**config.mk**
```make
export PLATFORM = asap7
export DESIGN_NAME = gain_ramp
export DESIGN_NICKNAME = d
export VERILOG_FILES = /design/src/rtl/gain_ramp.sv
export SDC_FILE = /design/constraint.sdc
export NUM_CORES = 1
export LEC_CHECK = 0
export BUFFER_PORTS_ARGS = -buffer_cell BUFx3_ASAP7_75t_R
export CAP_MARGIN = 20
export CORE_ASPECT_RATIO = 0.6
export CORE_MARGIN = 1.2
export CORE_UTILIZATION = 55
export CORNER = TC
export DETAILED_ROUTE_END_ITERATION = 10
export MAX_ROUTING_LAYER = M5
export PLACE_DENSITY_LB_ADDON = 0.2
export SYNTH_ARGS = -nofsm -noshare
export SYNTH_HDL_FRONTEND = slang
export SYNTH_SLANG_ARGS = --single-unit
```
**constraint.sdc**
```tcl
# times in ps, capacitances in fF
create_clock -name bck -period 1510 [get_ports bck]
set_clock_uncertainty 5 [all_clocks]
set_input_delay 302 -clock bck [delete_from_list [all_inputs] [get_ports bck]]
set_output_delay 302 -clock bck [all_outputs]
set_load 0.5 [all_outputs]
```
**src/rtl/gain_ramp.sv**
```systemverilog
// gain_ramp: fine multiplicative gain on NUM_CH packed channels per frame,
// with a per-frame bounded gain ramp, output saturation and sticky clip flags.
// A single multiplier is shared across channels, one channel per cycle.
//
// Ports:
//   bck          bit clock, all logic on the rising edge
//   rst          synchronous active-high reset
//   target_gain  requested gain, Q2.(GAIN_WIDTH-2), sampled on accepted sync_in
//   mute         forces the effective target to 0 (ramped)
//   sync_in      one-cycle frame strobe, data_in valid in the same cycle
//   data_in      packed input samples, channel k at [k*DATA_WIDTH +: DATA_WIDTH]
//   sync_out     one-cycle strobe, data_out valid from this cycle
//   data_out     packed output samples, held until the next sync_out
//   clip         per-channel sticky saturation flags
//   clip_clr     clears all clip flags (a coincident new saturation wins)
//   overrun      sticky, set when a frame arrives while busy; cleared by rst
//   ramping      high while the current gain differs from the live target
//
// state | meaning
// IDLE  | waiting for sync_in; the accepted frame steps cur_gain
// MUL   | one channel multiplied and saturated per cycle, ch_q selects it
// DONE  | results loaded into data_out, sync_out high, back to IDLE next
module gain_ramp #(
  parameter int                    DATA_WIDTH = 24,
  parameter int                    NUM_CH     = 2,
  parameter int                    GAIN_WIDTH = 16,
  parameter logic [GAIN_WIDTH-1:0] RAMP_STEP  = 16'h0400
) (
  input  logic                         bck,
  input  logic                         rst,
  input  logic [GAIN_WIDTH-1:0]        target_gain,
  input  logic                         mute,
  input  logic                         sync_in,
  input  logic [NUM_CH*DATA_WIDTH-1:0] data_in,
  output logic                         sync_out,
  output logic [NUM_CH*DATA_WIDTH-1:0] data_out,
  output logic [NUM_CH-1:0]            clip,
  input  logic                         clip_clr,
  output logic                         overrun,
  output logic                         ramping
);

  localparam int PW = DATA_WIDTH + GAIN_WIDTH + 1;
  localparam int CW = (NUM_CH > 1) ? $clog2(NUM_CH) : 1;
  localparam int FW = NUM_CH * DATA_WIDTH;

  typedef enum logic [1:0] {IDLE, MUL, DONE} state_t;

  state_t                  state_q, state_d;
  logic [CW-1:0]           ch_q, ch_d;
  logic [GAIN_WIDTH-1:0]   cur_gain_q, cur_gain_d;
  logic [FW-1:0]           din_q, din_d;
  logic [FW-1:0]           res_q, res_d;
  logic [FW-1:0]           data_out_q, data_out_d;
  logic                    sync_out_q, sync_out_d;
  logic [NUM_CH-1:0]       clip_q, clip_d;
  logic                    overrun_q, overrun_d;

  logic [GAIN_WIDTH-1:0]   tgt;
  logic [GAIN_WIDTH-1:0]   gain_next;
  logic [DATA_WIDTH-1:0]   sample;
  logic signed [PW-1:0]    samp_ext, gain_ext, prod, shifted;
  logic                    ovf_pos, ovf_neg;
  logic [DATA_WIDTH-1:0]   sat;

  assign tgt = mute ? '0 : target_gain;

  // Compare the distance to the target against the step first, so the
  // add/subtract can never cross the target and never wrap.
  always_comb begin
    gain_next = cur_gain_q;
    if (cur_gain_q < tgt) begin
      gain_next = ((tgt - cur_gain_q) > RAMP_STEP) ? cur_gain_q + RAMP_STEP : tgt;
    end else if (cur_gain_q > tgt) begin
      gain_next = ((cur_gain_q - tgt) > RAMP_STEP) ? cur_gain_q - RAMP_STEP : tgt;
    end
  end

  // Shared multiplier: both operands extended to full product width, the
  // gain as a non-negative value.
  assign sample   = din_q[ch_q*DATA_WIDTH +: DATA_WIDTH];
  assign samp_ext = {{(PW-DATA_WIDTH){sample[DATA_WIDTH-1]}}, sample};
  assign gain_ext = {{(PW-GAIN_WIDTH){1'b0}}, cur_gain_q};
  assign prod     = samp_ext * gain_ext;
  assign shifted  = prod >>> (GAIN_WIDTH - 2);

  // The result fits only if every bit above the output sign bit matches it.
  assign ovf_pos = !shifted[PW-1] && (|shifted[PW-2:DATA_WIDTH-1]);
  assign ovf_neg = shifted[PW-1] && !(&shifted[PW-2:DATA_WIDTH-1]);
  assign sat     = ovf_pos ? {1'b0, {(DATA_WIDTH-1){1'b1}}} :
                   ovf_neg ? {1'b1, {(DATA_WIDTH-1){1'b0}}} :
                   shifted[DATA_WIDTH-1:0];

  always_comb begin
    state_d    = state_q;
    ch_d       = ch_q;
    cur_gain_d = cur_gain_q;
    din_d      = din_q;
    res_d      = res_q;
    data_out_d = data_out_q;
    sync_out_d = 1'b0;
    clip_d     = clip_q;
    overrun_d  = overrun_q;
    if (clip_clr) clip_d = '0;
    case (state_q)
      IDLE: begin
        if (sync_in) begin
          din_d      = data_in;
          cur_gain_d = gain_next;
          ch_d       = '0;
          state_d    = MUL;
        end
      end
      MUL: begin
        if (sync_in) overrun_d = 1'b1;
        res_d[ch_q*DATA_WIDTH +: DATA_WIDTH] = sat;
        if (ovf_pos || ovf_neg) clip_d[ch_q] = 1'b1;
        if (ch_q == CW'(NUM_CH - 1)) begin
          // Outputs are registered on entry to DONE so sync_out and the new
          // data_out appear together during the DONE cycle.
          data_out_d = res_d;
          sync_out_d = 1'b1;
          state_d    = DONE;
        end else begin
          ch_d = ch_q + CW'(1);
        end
      end
      DONE: begin
        if (sync_in) overrun_d = 1'b1;
        state_d = IDLE;
      end
      default: state_d = IDLE;
    endcase
  end

  always_ff @(posedge bck) begin
    if (rst) begin
      state_q    <= IDLE;
      ch_q       <= '0;
      cur_gain_q <= '0;
      din_q      <= '0;
      res_q      <= '0;
      data_out_q <= '0;
      sync_out_q <= 1'b0;
      clip_q     <= '0;
      overrun_q  <= 1'b0;
    end else begin
      state_q    <= state_d;
      ch_q       <= ch_d;
      cur_gain_q <= cur_gain_d;
      din_q      <= din_d;
      res_q      <= res_d;
      data_out_q <= data_out_d;
      sync_out_q <= sync_out_d;
      clip_q     <= clip_d;
      overrun_q  <= overrun_d;
    end
  end

  assign sync_out = sync_out_q;
  assign data_out = data_out_q;
  assign clip     = clip_q;
  assign overrun  = overrun_q;
  assign ramping  = (cur_gain_q != tgt);

endmodule

```
# [Word-level counts from Yosys, hierarchy flattened]
# Index checks and enable logic that the tools add are counted.
# W data, S select, Z words.
[totals] register_bits=167 latchBits=0 mem_bits_rw=0 mem_bits_ro=0 inputBits=69 out_inout_bits=53 word_cells=72 memories=0
[classes] n_addsub=6 mul=2 n_div=0 order_cmp=6 n_eq_ne=5 shifts=3 muxes=20 bitwise_logic=2 n_reduce_logical=19
[ops] cell="$mux W16" count=5
[ops] cell="$bwmux W48" count=1
[ops] cell="$mux W24" count=2
[ops] cell="$shift A24 B34 Y48 const A" count=1
[ops] cell="$shiftx A24 B34 Y48" count=1
[ops] cell="$shiftx A48 B7 Y24" count=1
[ops] cell="$mul A24 B17 Y41" count=1
[ops] cell="$neg A6 Y34" count=1
[ops] cell="$gt A16 B11 Y1 const B" count=2
[ops] cell="$sub A16 B16 Y16" count=2
[ops] cell="$add A16 B11 Y16 const B" count=1
[ops] cell="$gt A16 B16 Y1" count=1
[ops] cell="$lt A16 B16 Y1" count=1
[ops] cell="$ne A16 B16 Y1" count=1
[ops] cell="$sub A16 B11 Y16 const B" count=1
[ops] cell="$mux W2" count=5
[ops] cell="$reduce_and A2 Y1" count=5
[ops] cell="$mux W1" count=4
[ops] cell="$ne A2 B2 Y1 const B" count=2
[ops] cell="$pmux W2 S2" count=1
[ops] cell="$reduce_and A4 Y1" count=1
[ops] cell="$reduce_bool A2 Y1" count=2
[ops] cell="$reduce_or A2 Y1" count=2
[ops] cell="$reduce_or A4 Y1" count=1
[ops] cell="15 further kinds" count=18

# [Logic depth before layout (Yosys ltp)]
# Gate-level depths: netlist of run 1.
[depth] word_depth=10 mapped_depth=36 ltp_nobuf=31

# [Worst setup path after synthesis of run 1]
# OpenSTA, ideal clock, no wires.
[synth_path] path_type="flip-flop to flip-flop" startpoint="reg ch_q" endpoint="reg res_q[15]" setup_ps=6.8 arrival_ps=1116.7 required_time_ps=1498.2 path_slack_ps=381.6 path_stages_with_launch=35 n_path_buf=7 period_less_slack_ps=1128.4 cell_sequence="DFFHQNx1 > BUFx12f > BUFx6f > AND2x2 > AO21x1 > BUFx2 > BUFx2 > BUFx2 > NOR2x1 > FAx1 > INVx1 > FAx1 > INVx1 > FAx1 > INVx1 > FAx1 > INVx1 > FAx1 > INVx1 > FAx1 > XOR2x2 > NAND2x1 > OA21x2 > MAJx2 > MAJx2 > MAJx2 > MAJx2 > AND2x2 > OA211x2 > AO211x2 > AO32x1 > BUFx6f > BUFx12f > AO221x1 > OA211x2"
[synth_between] elab_chain_cells=10 elab_cells_between_ends=15 cone_classes="1 x add/sub; 2 x mul; 3 x shift; 3 x mux; 6 x reduce/logical"
[synth_lines] item="start: declaration" line_no="50" text="logic [CW-1:0] ch_q, ch_d;"
[synth_lines] item="start signal: assignment" line_no="149" text="ch_q <= ch_d;"
[synth_lines] item="$mul A1 B2 Y3 *" line_no="81, 116"
[synth_lines] item="$shiftx A48 B7 Y24" line_no="81" text="assign sample = din_q[ch_q*DATA_WIDTH +: DATA_WIDTH];"
[synth_lines] item="$mul A24 B17 Y41" line_no="84" text="assign prod = samp_ext * gain_ext;"
[synth_lines] item="$reduce_and A4 Y1" line_no="89" text="assign ovf_neg = shifted[PW-1] && !(&shifted[PW-2:DATA_WIDTH-1]);"
[synth_lines] item="$logic_not A1 Y1" line_no="89"
[synth_lines] item="$logic_and A1 B1 Y1" line_no="89"
[synth_lines] item="$mux W24" line_no="91" text="ovf_neg ? {1'b1, {(DATA_WIDTH-1){1'b0}}} :"
[synth_lines] item="$mux W24" line_no="90" text="assign sat = ovf_pos ? {1'b0, {(DATA_WIDTH-1){1'b1}}} :"
[synth_lines] item="$shiftx A24 B34 Y48" line_no="116" text="res_d[ch_q*DATA_WIDTH +: DATA_WIDTH] = sat;"
[synth_lines] item="$bwmux W48 *" line_no="116"
[synth_lines] item="end signal: assignment" line_no="152" text="res_q <= res_d;"
[synth_lines] item="end: declaration" line_no="53" text="logic [FW-1:0] res_q, res_d;"
# Every way passes the cells marked *; elsewhere a longest branch is shown, timed or not.
# A chain may end at the register's enable or synchronous reset.

# [Worst setup path in the final report of run 1]
[layout_path] startpoint="reg ch_q" endpoint="reg res_q[12]"
# Same word-level chain as after synthesis.

==> results of run 1 <==
[registers in the layout, indices dropped and copies added (netlist names)]
register / count
cur_gain_q: 16
res_q: 24
ch_q: 1
sync_out: 1
clip: 2
data_out: 48
overrun: 1
din_q: 48
state_q: 2
[cells by family (layout without fill, tap and decap cells)]
kind of cell / count (synthesis) / count (layout) / share of synthesized area (%)
AOI/OAI and AO/OA: 386 / 386 / 15.05
xor gates and xnor gates: 176 / 176 / 8.997
adders and majority gates: 433 / 433 / 26.21
buffers and inverters: 872 / 863 / 14.21
DFF: 143 / 143 / 13.26
and+or+nand+nor: 782 / 782 / 22.27
[power by group]
part	switching [mW]	internal, mW
sequential	0.0149	0.131
combinational	0.460	0.312
clock	0.0623	0.0936
[placed cells by master, fill, tap and decap left out, types with 4 or more instances in the layout]
cell type	count
OR2x2	158
AND4x1	5
AND2x2	98
AO21x1	80
OA31x2	6
AO211x2	6
FAx1	351
NAND2x1	137
AOI21x1	10
OR4x1	38
MAJx2	82
XNOR2x2	108
AO32x1	5
XNOR2x1	4
AND3x1	37
OA211x2	130
NOR2x1	258
BUFx16f	16
INVx1	685
OR3x1	34
OA21x2	55
BUFx3	142
AOI221x1	31
OR5x1	5
OAI21x1	22
XOR2x2	64
AO22x1	4
DFFHQNx1	141
AO221x1	26
[metrics by stage]
step                      hold slack [ps]  util (%)
after global routing                49.81     57.68
final                               48.26     57.68
after detailed placement            48.62     56.16
after global placement              48.40     56.16
after CTS                           48.68     57.68
after floorplan                     46.38         -
[area by class of cell]
cell class	instances	area (sq um)	area share (%)
clock buffers	21	6.269	1.923
clock inverters	11	2.318	0.7112
inverters	689	30.21	9.268
multi-input cells	1777	228.0	69.95
flip-flops and latches	143	41.73	12.80
well taps	171	4.986	1.530
repair buffers	142	12.42	3.811
[final timing paths]
check	cells past startpoint	startpoint	slack, ps	end
worst max-delay path	33	ch_q	247	res_q[12]
worst min-delay path	1	data_out[47]	48	data_out[47]
worst max register to register	33	ch_q	247	res_q[12]
worst min register to register	1	data_out[47]	48	data_out[47]
[routing by layer]
layer  wire (um)  vias to the layer above  part of all wire [%]
M1             -                     7701                     -
M2          2686                    12670                    39
M3          3107                     1708                    45
M4           959                      152                    14
M5           129                        0                   1.9
M6             0                        0                     0
M7             0                        -                     0
==> metrics.yaml, run 1 <==
avgSynthCellArea_sq_um: 0.1126
cp_slowest_cell: "FAx1"
cts_made_buffers: 17
vias: 22231
nets: 3190
wl_per_cell_um: 2.330
grt_usage_pct: 15.88
rsz0062_at_grt: "no"
required_ps: 1576
peakVddDrop_mv: 1.460
clk_pin_slew_ps: 14
tritoncts: "done"
setup_tns_ps: 0
grt_max_degree: 77
slowest_delay_ps: 118
hold_violations: 0
cts_root_buffer: "BUFx8"
dpl.hpwl_mm: 5.583
yosysTopAreaCell: "FAx1"
synthTopCellsByArea: "FAx1 23%, DFFHQNx1 13%, INVx1 9.5%"
drt_iter0_markers: 653
via_per_inst: 7.526
fmax_ghz: 0.7915
clockBufferDepth: 2
synth_cell_types: 46
drtPass1Iterations: 4
maxSlewHeadroom_pct: 15.89
period_minus_slack_ps: 1263
cts_hold_buf: 0
synth_most_common_cell: "INVx1"
finalInstanceArea_sq_um: 326.0
clock_sink_count: 143
port-buffer-count: 121
end_kind: "flop"
die_area_sq_um: 695.9
drt_drc_violations_left: 0
netlist.area_leader.share_pct: 22.79
drive_gt1_share_pct: 32.38
syn_nets: 3212
cpMostUsedCell: "FAx1"
htreeDepth: 4
post-cts-setup-buffers: 0
setup_viol: 0
place.gp.congestion: 0.6863
setup_slack_ps: 246.7
worstMarginPinSlew_ps: 269.1
globalRoute.totalOverflow: 0
power.leakage_nw: 296.6
start_util_pct: 55.63
ys_seq_area_share_pct: 13.26
dp_slack_ps: 258.3
path_buf_inv: 7
async_flop_share_pct: 0
clock_latency_ps: 85
synth_area_sq_um: 314.4
ys_ff_latch: 143
cts_resized: 0
dpl_cell_area_sq_um: 317.4
wirelength_mm: 6.883
ant_nets: 0
cap_violations: 0
status: "finished, final reports clean"
finalMaxSlewViolations: 0
finalCritPeriodShare_pct: 83.67
die_h_um: 20.92
cp.arrival_ps: 1330
synth-main-ff-cell: "DFFHQNx1"
crit_type: "flop to flop"
area_delta_synth_final_pct: 3.682
m4_usage_pct: 3.984
yosys_warnings: 1
first_global_vias: 21258
power_mw: 1.074
power_density_nw_per_um2: 3294
m2_usage_pct: 31.79
diodes: 0
grt_pass1_wl_mm: 11.02
boundaryPins: 122
core_sq_um: 565.1
rows: 68
grt_util_m3_pct: 22.28
critPathLaunchType: "flop"
synthTopCellsByCount: "686 x INVx1, 351 x FAx1, 258 x NOR2x1, 168 x BUFx2, 158 x OR2x2"
path_delay_family: "adder cells"
die_w_um: 33.27
hp-class: "flop to flop"
fin_cells: 2954
worst-path-max-fanout: 35
top_usage_layer: "M2"
syn_inst: 2792
post-place-cells: 2922
fill_cells: 3046
Power figures use the tool's default switching activity.
==> inputs of run 2 (changes only) <==
==> constraint.sdc (replaced) <==
# times in ps, capacitances in fF
create_clock -name bck -period 1145 [get_ports bck]
set_clock_uncertainty 5 [all_clocks]
set_input_delay 229 -clock bck [delete_from_list [all_inputs] [get_ports bck]]
set_output_delay 229 -clock bck [all_outputs]
set_load 0.5 [all_outputs]
==> run 2 against run 1 <==
Net effect:
- register-to-register slack lost 210 ps
- worst hold slack better by 2.4 ps
- critical path depth grew 1
- sequential share of layout area shrank 0.41 points
- non-clock buffer count up 102
- sequential power is 30% higher
- via count is 2.5% higher
- die area did not move
- setup slack worse by 210 ps
- critical path type unchanged
- largest cell class unchanged
- largest power group unchanged
==> metrics.yaml, run 2 (same netlist as run 1, synthesis figures left out) <==
status: "finished, final reports clean"
slowest_delay_ps: 70  # -49 ps
worstHoldEndpoint: "data_out[47]"
fin_cells: 3056  # +3.5%
end_kind: "flop"
reg2reg_to: "res_q[20]"
path_buf_inv: 7  # unchanged
regArea_sq_um: 41.74  # about the same
diodes: 0  # unchanged
wirelength_mm: 7.003  # +1.7%
port-buffer-count: 121  # unchanged
core_sq_um: 565.1  # unchanged
required_ps: 1211  # -366 ps
start_util_pct: 55.63  # unchanged
htreeDepth: 4  # unchanged
clock_latency_ps: 88  # +3 ps
maxSlewHeadroom_pct: 14.03  # -1.9 points
finalInstanceArea_sq_um: 336.8  # +3.3%
period_minus_slack_ps: 1110  # -152.9 ps
dpl.hpwl_mm: 5.693  # +2.0%
whs_ps: 50.67  # +2.413 ps
p_sw_mw: 0.7340  # +37%
clock_power_share_pct: 13.9  # -0.6 points
vias: 22789  # +2.5%
hold_violations: 0  # unchanged
ant_nets: 0  # unchanged
fin_util_pct: 59.60  # +1.9 points
rrSetupSlack_ps: 35  # -212 ps
cap_violations: 0  # unchanged
cts_made_buffers: 17  # unchanged
min-delay-start: "data_out[47]"
drtPass1Iterations: 6  # +2
multi_input_area_sq_um: 228.1  # about the same
finalMaxSlewViolations: 0  # unchanged
die_area_sq_um: 695.9  # unchanged
place.gp.congestion: 0.7161  # +4.3%
rr_startpoint: "ch_q"
boundaryPins: 122  # unchanged
clock_sink_count: 143  # unchanged
p_int_mw: 0.7898  # +47%
die_h_um: 20.92  # unchanged
globalRoute.totalOverflow: 0  # unchanged
peakVddDrop_mv: 2.528  # +73%
cp.arrival_ps: 1176  # -154 ps
fill_cells: 3065  # +0.62%
post-place-cells: 2973  # +1.7%
via_per_inst: 7.457  # -0.91%
hold_path_depth: 1  # unchanged
grt_usage_pct: 15.96  # +0.078 points
fmax_ghz: 0.9005  # +14%
final_cell_mix: "685 x INVx1, 351 x FAx1, 258 x NOR2x1"
critPathLaunchType: "flop"
finalCritPeriodShare_pct: 96.99  # +13 points
crit_type: "flop to flop"
clockBufferDepth: 2  # unchanged
grt_max_degree: 85  # +10%
cts_root_buffer: "BUFx8"
final_common_cell: "INVx1"
power.leakage_nw: 313.9  # +5.8%
hp-class: "flop to flop"
dpl_cell_area_sq_um: 322.5  # +1.6%
power_frac_seq_pct: 12.5  # -1.1 points
cp_slowest_cell: "DFFHQNx2"
drt_iter0_markers: 720  # +10%
worst-path-max-fanout: 34  # -2.9%
power_density_nw_per_um2: 4525  # +37%
wl_per_cell_um: 2.292  # -1.7%
grt_pass1_wl_mm: 11.09  # +0.66%
setup_viol: 0  # unchanged
r2r_cells: 34  # +3.0%
nets: 3292  # +3.2%
cpMostUsedCell: "MAJx2"
clk_pin_slew_ps: 16  # +3 ps
tritoncts: "done"
drive_gt1_share_pct: 35.11  # +2.7 points
worstMarginPinSlew_ps: 275.1  # +5.945 ps
path_delay_family: "adder cells"
area_delta_synth_final_pct: 7.133
drt_drc_violations_left: 0  # unchanged
swShare_pct: 48.16  # -1.8 points
die_w_um: 33.27  # unchanged
rows: 68  # unchanged
first_global_vias: 21348  # +0.42%
pwr-share-comb_pct: 73.7  # +1.8 points
run 2: cell count changes in the layout (fill, tap and decap cells not counted), moves of 2 or more:
cell / previous run / this run
INVx6: 3 / 1
AO21x1: 80 / 71
INVx5: 3 / 1
BUFx3: 142 / 221
AO21x2: 0 / 9
CKINVDCx9p33: 0 / 2
CKINVDCx10: 0 / 2
INVx8: 0 / 6
BUFx6f: 0 / 19
BUFx4f: 1 / 3
run 2: repair_timing:
item                       CTS  global route
gates cloned                 0             0
hold buffers                 0             0
setup buffers               12            39
gates resized for setup      0            30
pin swaps                    8            36
setup endpoints to repair   37            49
run 2: power by group through the flow:
stage               registers, mW  clock network, mW  logic (mW)
floorplan                   0.187                  0       0.947
global placement            0.195                  0        1.02
detailed placement          0.195                  0        1.03
CTS                         0.190              0.213        1.06
global route                0.191              0.218        1.17
finish                      0.190              0.211        1.12
run 2: how the worst max path moves through the flow:
stage,start,endpoint,depth (start not counted)
after global placement,ch_q,res_q[20],28
after detailed placement,ch_q,res_q[20],28
after floorplan,ch_q,res_q[19],34
final,ch_q,res_q[20],34
after global routing,ch_q,res_q[20],34
after CTS,ch_q,res_q[20],32
run 2: metal layers:
| layer | track usage, % | routed length [um] |
|---|---|---|
| M2 | 32.57 | 2719 |
| M3 | 22.09 | 3115 |
| M4 | 3.843 | 1038 |
| M5 | 1.651 | 130 |
| M6 | - | 0 |
| M7 | - | 0 |
run 2: per-stage QoR:
stage | total power [mW] | worst slack, ps | setup TNS, ps
after floorplan | 1.134 | 16.57 | 0
after global placement | 1.218 | 2.673 | 0
after detailed placement | 1.226 | -17.10 | -280.9
after CTS | 1.460 | 0.9299 | 0
after global routing | 1.580 | -2.730 | -3.556
final | 1.524 | 34.51 | 0
run 2: worst register-to-register path: cells and delay by family, from the launching register on:
family	cells	stage delay [ps]
AND/OR/NAND/NOR	8	169
flip-flops	1	70
adder cells (fa/ha/maj)	11	410
buffers and inverters	7	184
AO/OA/AOI/OAI	8	257
run 2: area by class of cell:
class                           instances  area share [%]
Clock inverter                         14          0.9740
Clock buffer                           18           1.706
Multi-Input combinational cell       1777           67.74
Timing Repair Buffer                  244           6.727
Sequential cell                       143           12.39
Inverter                              689           8.978
Tap cell                              171           1.481
==> inputs of run 3 (changes only) <==
--- a/config.mk
+++ b/config.mk
@@ -9,7 +9,7 @@
 export CAP_MARGIN = 20
 export CORE_ASPECT_RATIO = 0.6
 export CORE_MARGIN = 1.2
-export CORE_UTILIZATION = 55
+export CORE_UTILIZATION = 40
 export CORNER = TC
 export DETAILED_ROUTE_END_ITERATION = 10
 export MAX_ROUTING_LAYER = M5
==> constraint.sdc (replaced) <==
# times in ps, capacitances in fF
create_clock -name bck -period 1310 [get_ports bck]
set_clock_uncertainty 5 [all_clocks]
set_input_delay 262 -clock bck [delete_from_list [all_inputs] [get_ports bck]]
set_output_delay 262 -clock bck [all_outputs]
set_load 0.5 [all_outputs]
==> run 3 against run 2 <==
Net effect:
- first-iteration DRC count shrank 27%
- sequential power shrank 11%
- utilization shrank 17 points
- largest cell class unchanged
==> metrics.yaml, run 3 (same netlist as run 1, synthesis figures left out) <==
wirelength_mm: 7.222  # +3.1%
place.gp.congestion: 0.6725  # -6.1%
via_per_inst: 7.356  # -1.4%
crit_type: "flop to flop"
vias: 22155  # -2.8%
critPathLaunchType: "flop"
dpl_cell_area_sq_um: 320.3  # -0.69%
nets: 3221  # -2.2%
p_int_mw: 0.6355  # -20%
clockBufferDepth: 2  # unchanged
area_delta_synth_final_pct: 4.953
fill_cells: 4003  # +31%
dpl.hpwl_mm: 5.973  # +4.9%
setup_tns_ps: 0  # unchanged
tritoncts: "done"
cts_root_buffer: "BUFx8"
die_w_um: 38.59  # +16%
hold_violations: 0  # unchanged
grt_pass1_wl_mm: 11.38  # +2.6%
dp_slack_ps: 51.48  # +68.59 ps
diodes: 0  # unchanged
worstMarginPinSlew_ps: 269.0  # -6.139 ps
power.leakage_nw: 301.2  # -4.1%
post-place-cells: 2971  # -0.067%
globalRoute.totalOverflow: 0  # unchanged
drtPass1Iterations: 4  # -2
finalCritPeriodShare_pct: 95.62  # -1.4 points
first_global_vias: 21021  # -1.5%
power_mw: 1.253  # -18%
die_h_um: 24.12  # +15%
worst-path-max-fanout: 26  # -24%
htreeDepth: 4  # unchanged
maxSlewHeadroom_pct: 15.95  # +1.9 points
grt_usage_pct: 12.33  # -3.6 points
drt_drc_violations_left: 0  # unchanged
period_minus_slack_ps: 1253  # +142.1 ps
power_frac_seq_pct: 13.5  # +1.0 points
final_common_cell: "INVx1"
setup_viol: 0  # unchanged
clock_sink_count: 143  # unchanged
cts_made_buffers: 17  # unchanged
required_ps: 1367  # +156 ps
rows: 79  # +16%
port-buffer-count: 121  # unchanged
fin_cells: 3012  # -1.4%
cap_violations: 0  # unchanged
status: "finished, final reports clean"
die_area_sq_um: 930.6  # +34%
clock_latency_ps: 85  # -3 ps
clk_pin_slew_ps: 14  # -2 ps
start_util_pct: 40.80  # -15 points
wl_per_cell_um: 2.398  # +4.6%
fmax_ghz: 0.7983  # -11%
clock_power_share_pct: 14.1  # +0.2 points
pwr-share-comb_pct: 72.4  # -1.3 points
end_kind: "flop"
grt_max_degree: 72  # -15%
finalMaxSlewViolations: 0  # unchanged
cp.arrival_ps: 1310  # +134 ps
drt_iter0_markers: 528  # -27%
hp-class: "flop to flop"
ant_nets: 0  # unchanged
core_sq_um: 770.6  # +36%
swShare_pct: 49.24  # +1.1 points
finalInstanceArea_sq_um: 329.9  # -2.0%
final_cell_mix: "685 x INVx1, 351 x FAx1, 258 x NOR2x1"
peakVddDrop_mv: 1.461  # -42%
p_sw_mw: 0.6169  # -16%
drive_gt1_share_pct: 33.23  # -1.9 points
power_density_nw_per_um2: 3797  # -16%
rsz0062_at_grt: "no"
setup_slack_ps: 57.36  # +22.85 ps
boundaryPins: 122  # unchanged
## run 3: changes by cell type in the layout (fill, tap and decap cells not counted), moves of 2 or more
cell,previous run,this run
AO21x2,9,3
CKINVDCx9p33,2,0
INVx3,1,3
BUFx4f,3,0
AO21x1,71,77
INVx8,6,1
CKINVDCx5p33,1,3
BUFx3,221,169
CKINVDCx6p67,1,3
CKINVDCx10,2,0
BUFx6f,19,4
## run 3: final timing paths
kind / slack (ps) / depth (start not counted) / end / start
max: 57 / 26 / data_out[25] / ch_q
min reg2reg: 54 / 1 / data_out[47] / data_out[47]
max reg2reg: 57 / 26 / data_out[25] / ch_q
min: 54 / 1 / data_out[47] / data_out[47]
## run 3: metal layers
metal  GRT usage [%]  vias to the layer above  wire length (um)
M7                 -                        -                 0
M6                 -                        0                 0
M5             1.251                        0               127
M4             2.783                      125               735
M3             16.56                     1270              3116
M2             25.95                    12994              3243
M1                 -                     7766                 -
## run 3: area by class of cell
type | instances | area (sq um) | area share (%)
Multi-Input combinational cell | 1777 | 228.1 | 69.12
Sequential cell | 143 | 41.73 | 12.65
Inverter | 689 | 30.22 | 9.160
Timing Repair Buffer | 173 | 15.37 | 4.658
Clock buffer | 21 | 6.226 | 1.887
Tap cell | 198 | 5.774 | 1.750
Clock inverter | 11 | 2.566 | 0.7777
## run 3: worst max-delay path, stage by stage, from the launching register on
cell      delay (ps)
DFFHQNx1          86
INVx3             57
AO21x1            44
BUFx3             52
NOR2x1            61
XOR2x2            58
XNOR2x2           78
FAx1              67
INVx1             24
FAx1              46
INVx1             22
FAx1              86
OR2x2             42
MAJx2             30
MAJx2             29
MAJx2             33
MAJx2             31
MAJx2             28
OR2x2             24
MAJx2             32
NAND3x1           17
AO211x2           29
AO21x1            27
AO32x1            82
BUFx3             60
OAI21x1           26
AOI221x1          20
## run 3: per-stage QoR
stage / hold WS [ps] / util [%]
2_1_floorplan: 46.38 / -
3_3_place_gp: 52.78 / 41.57
3_5_place_dp: 52.84 / 41.57
4_1_cts: 53.54 / 42.71
5_1_grt: 55.96 / 42.82
6_report: 53.92 / 42.82
## run 3: power groups by stage
stage                     Clock, mW  Combinational [mW]  Sequential, mW
final                         0.177               0.907           0.169
after global routing          0.184               0.951           0.170
after CTS                     0.178               0.891           0.169
after detailed placement          0               0.888           0.172
after global placement            0               0.883           0.172
after floorplan                   0               0.828           0.164
## run 3: repair_timing
action	4_1_cts	5_1_grt
hold buffers	0	0
setup buffers	0	9
gates resized for setup	0	4
setup endpoints to repair	0	27
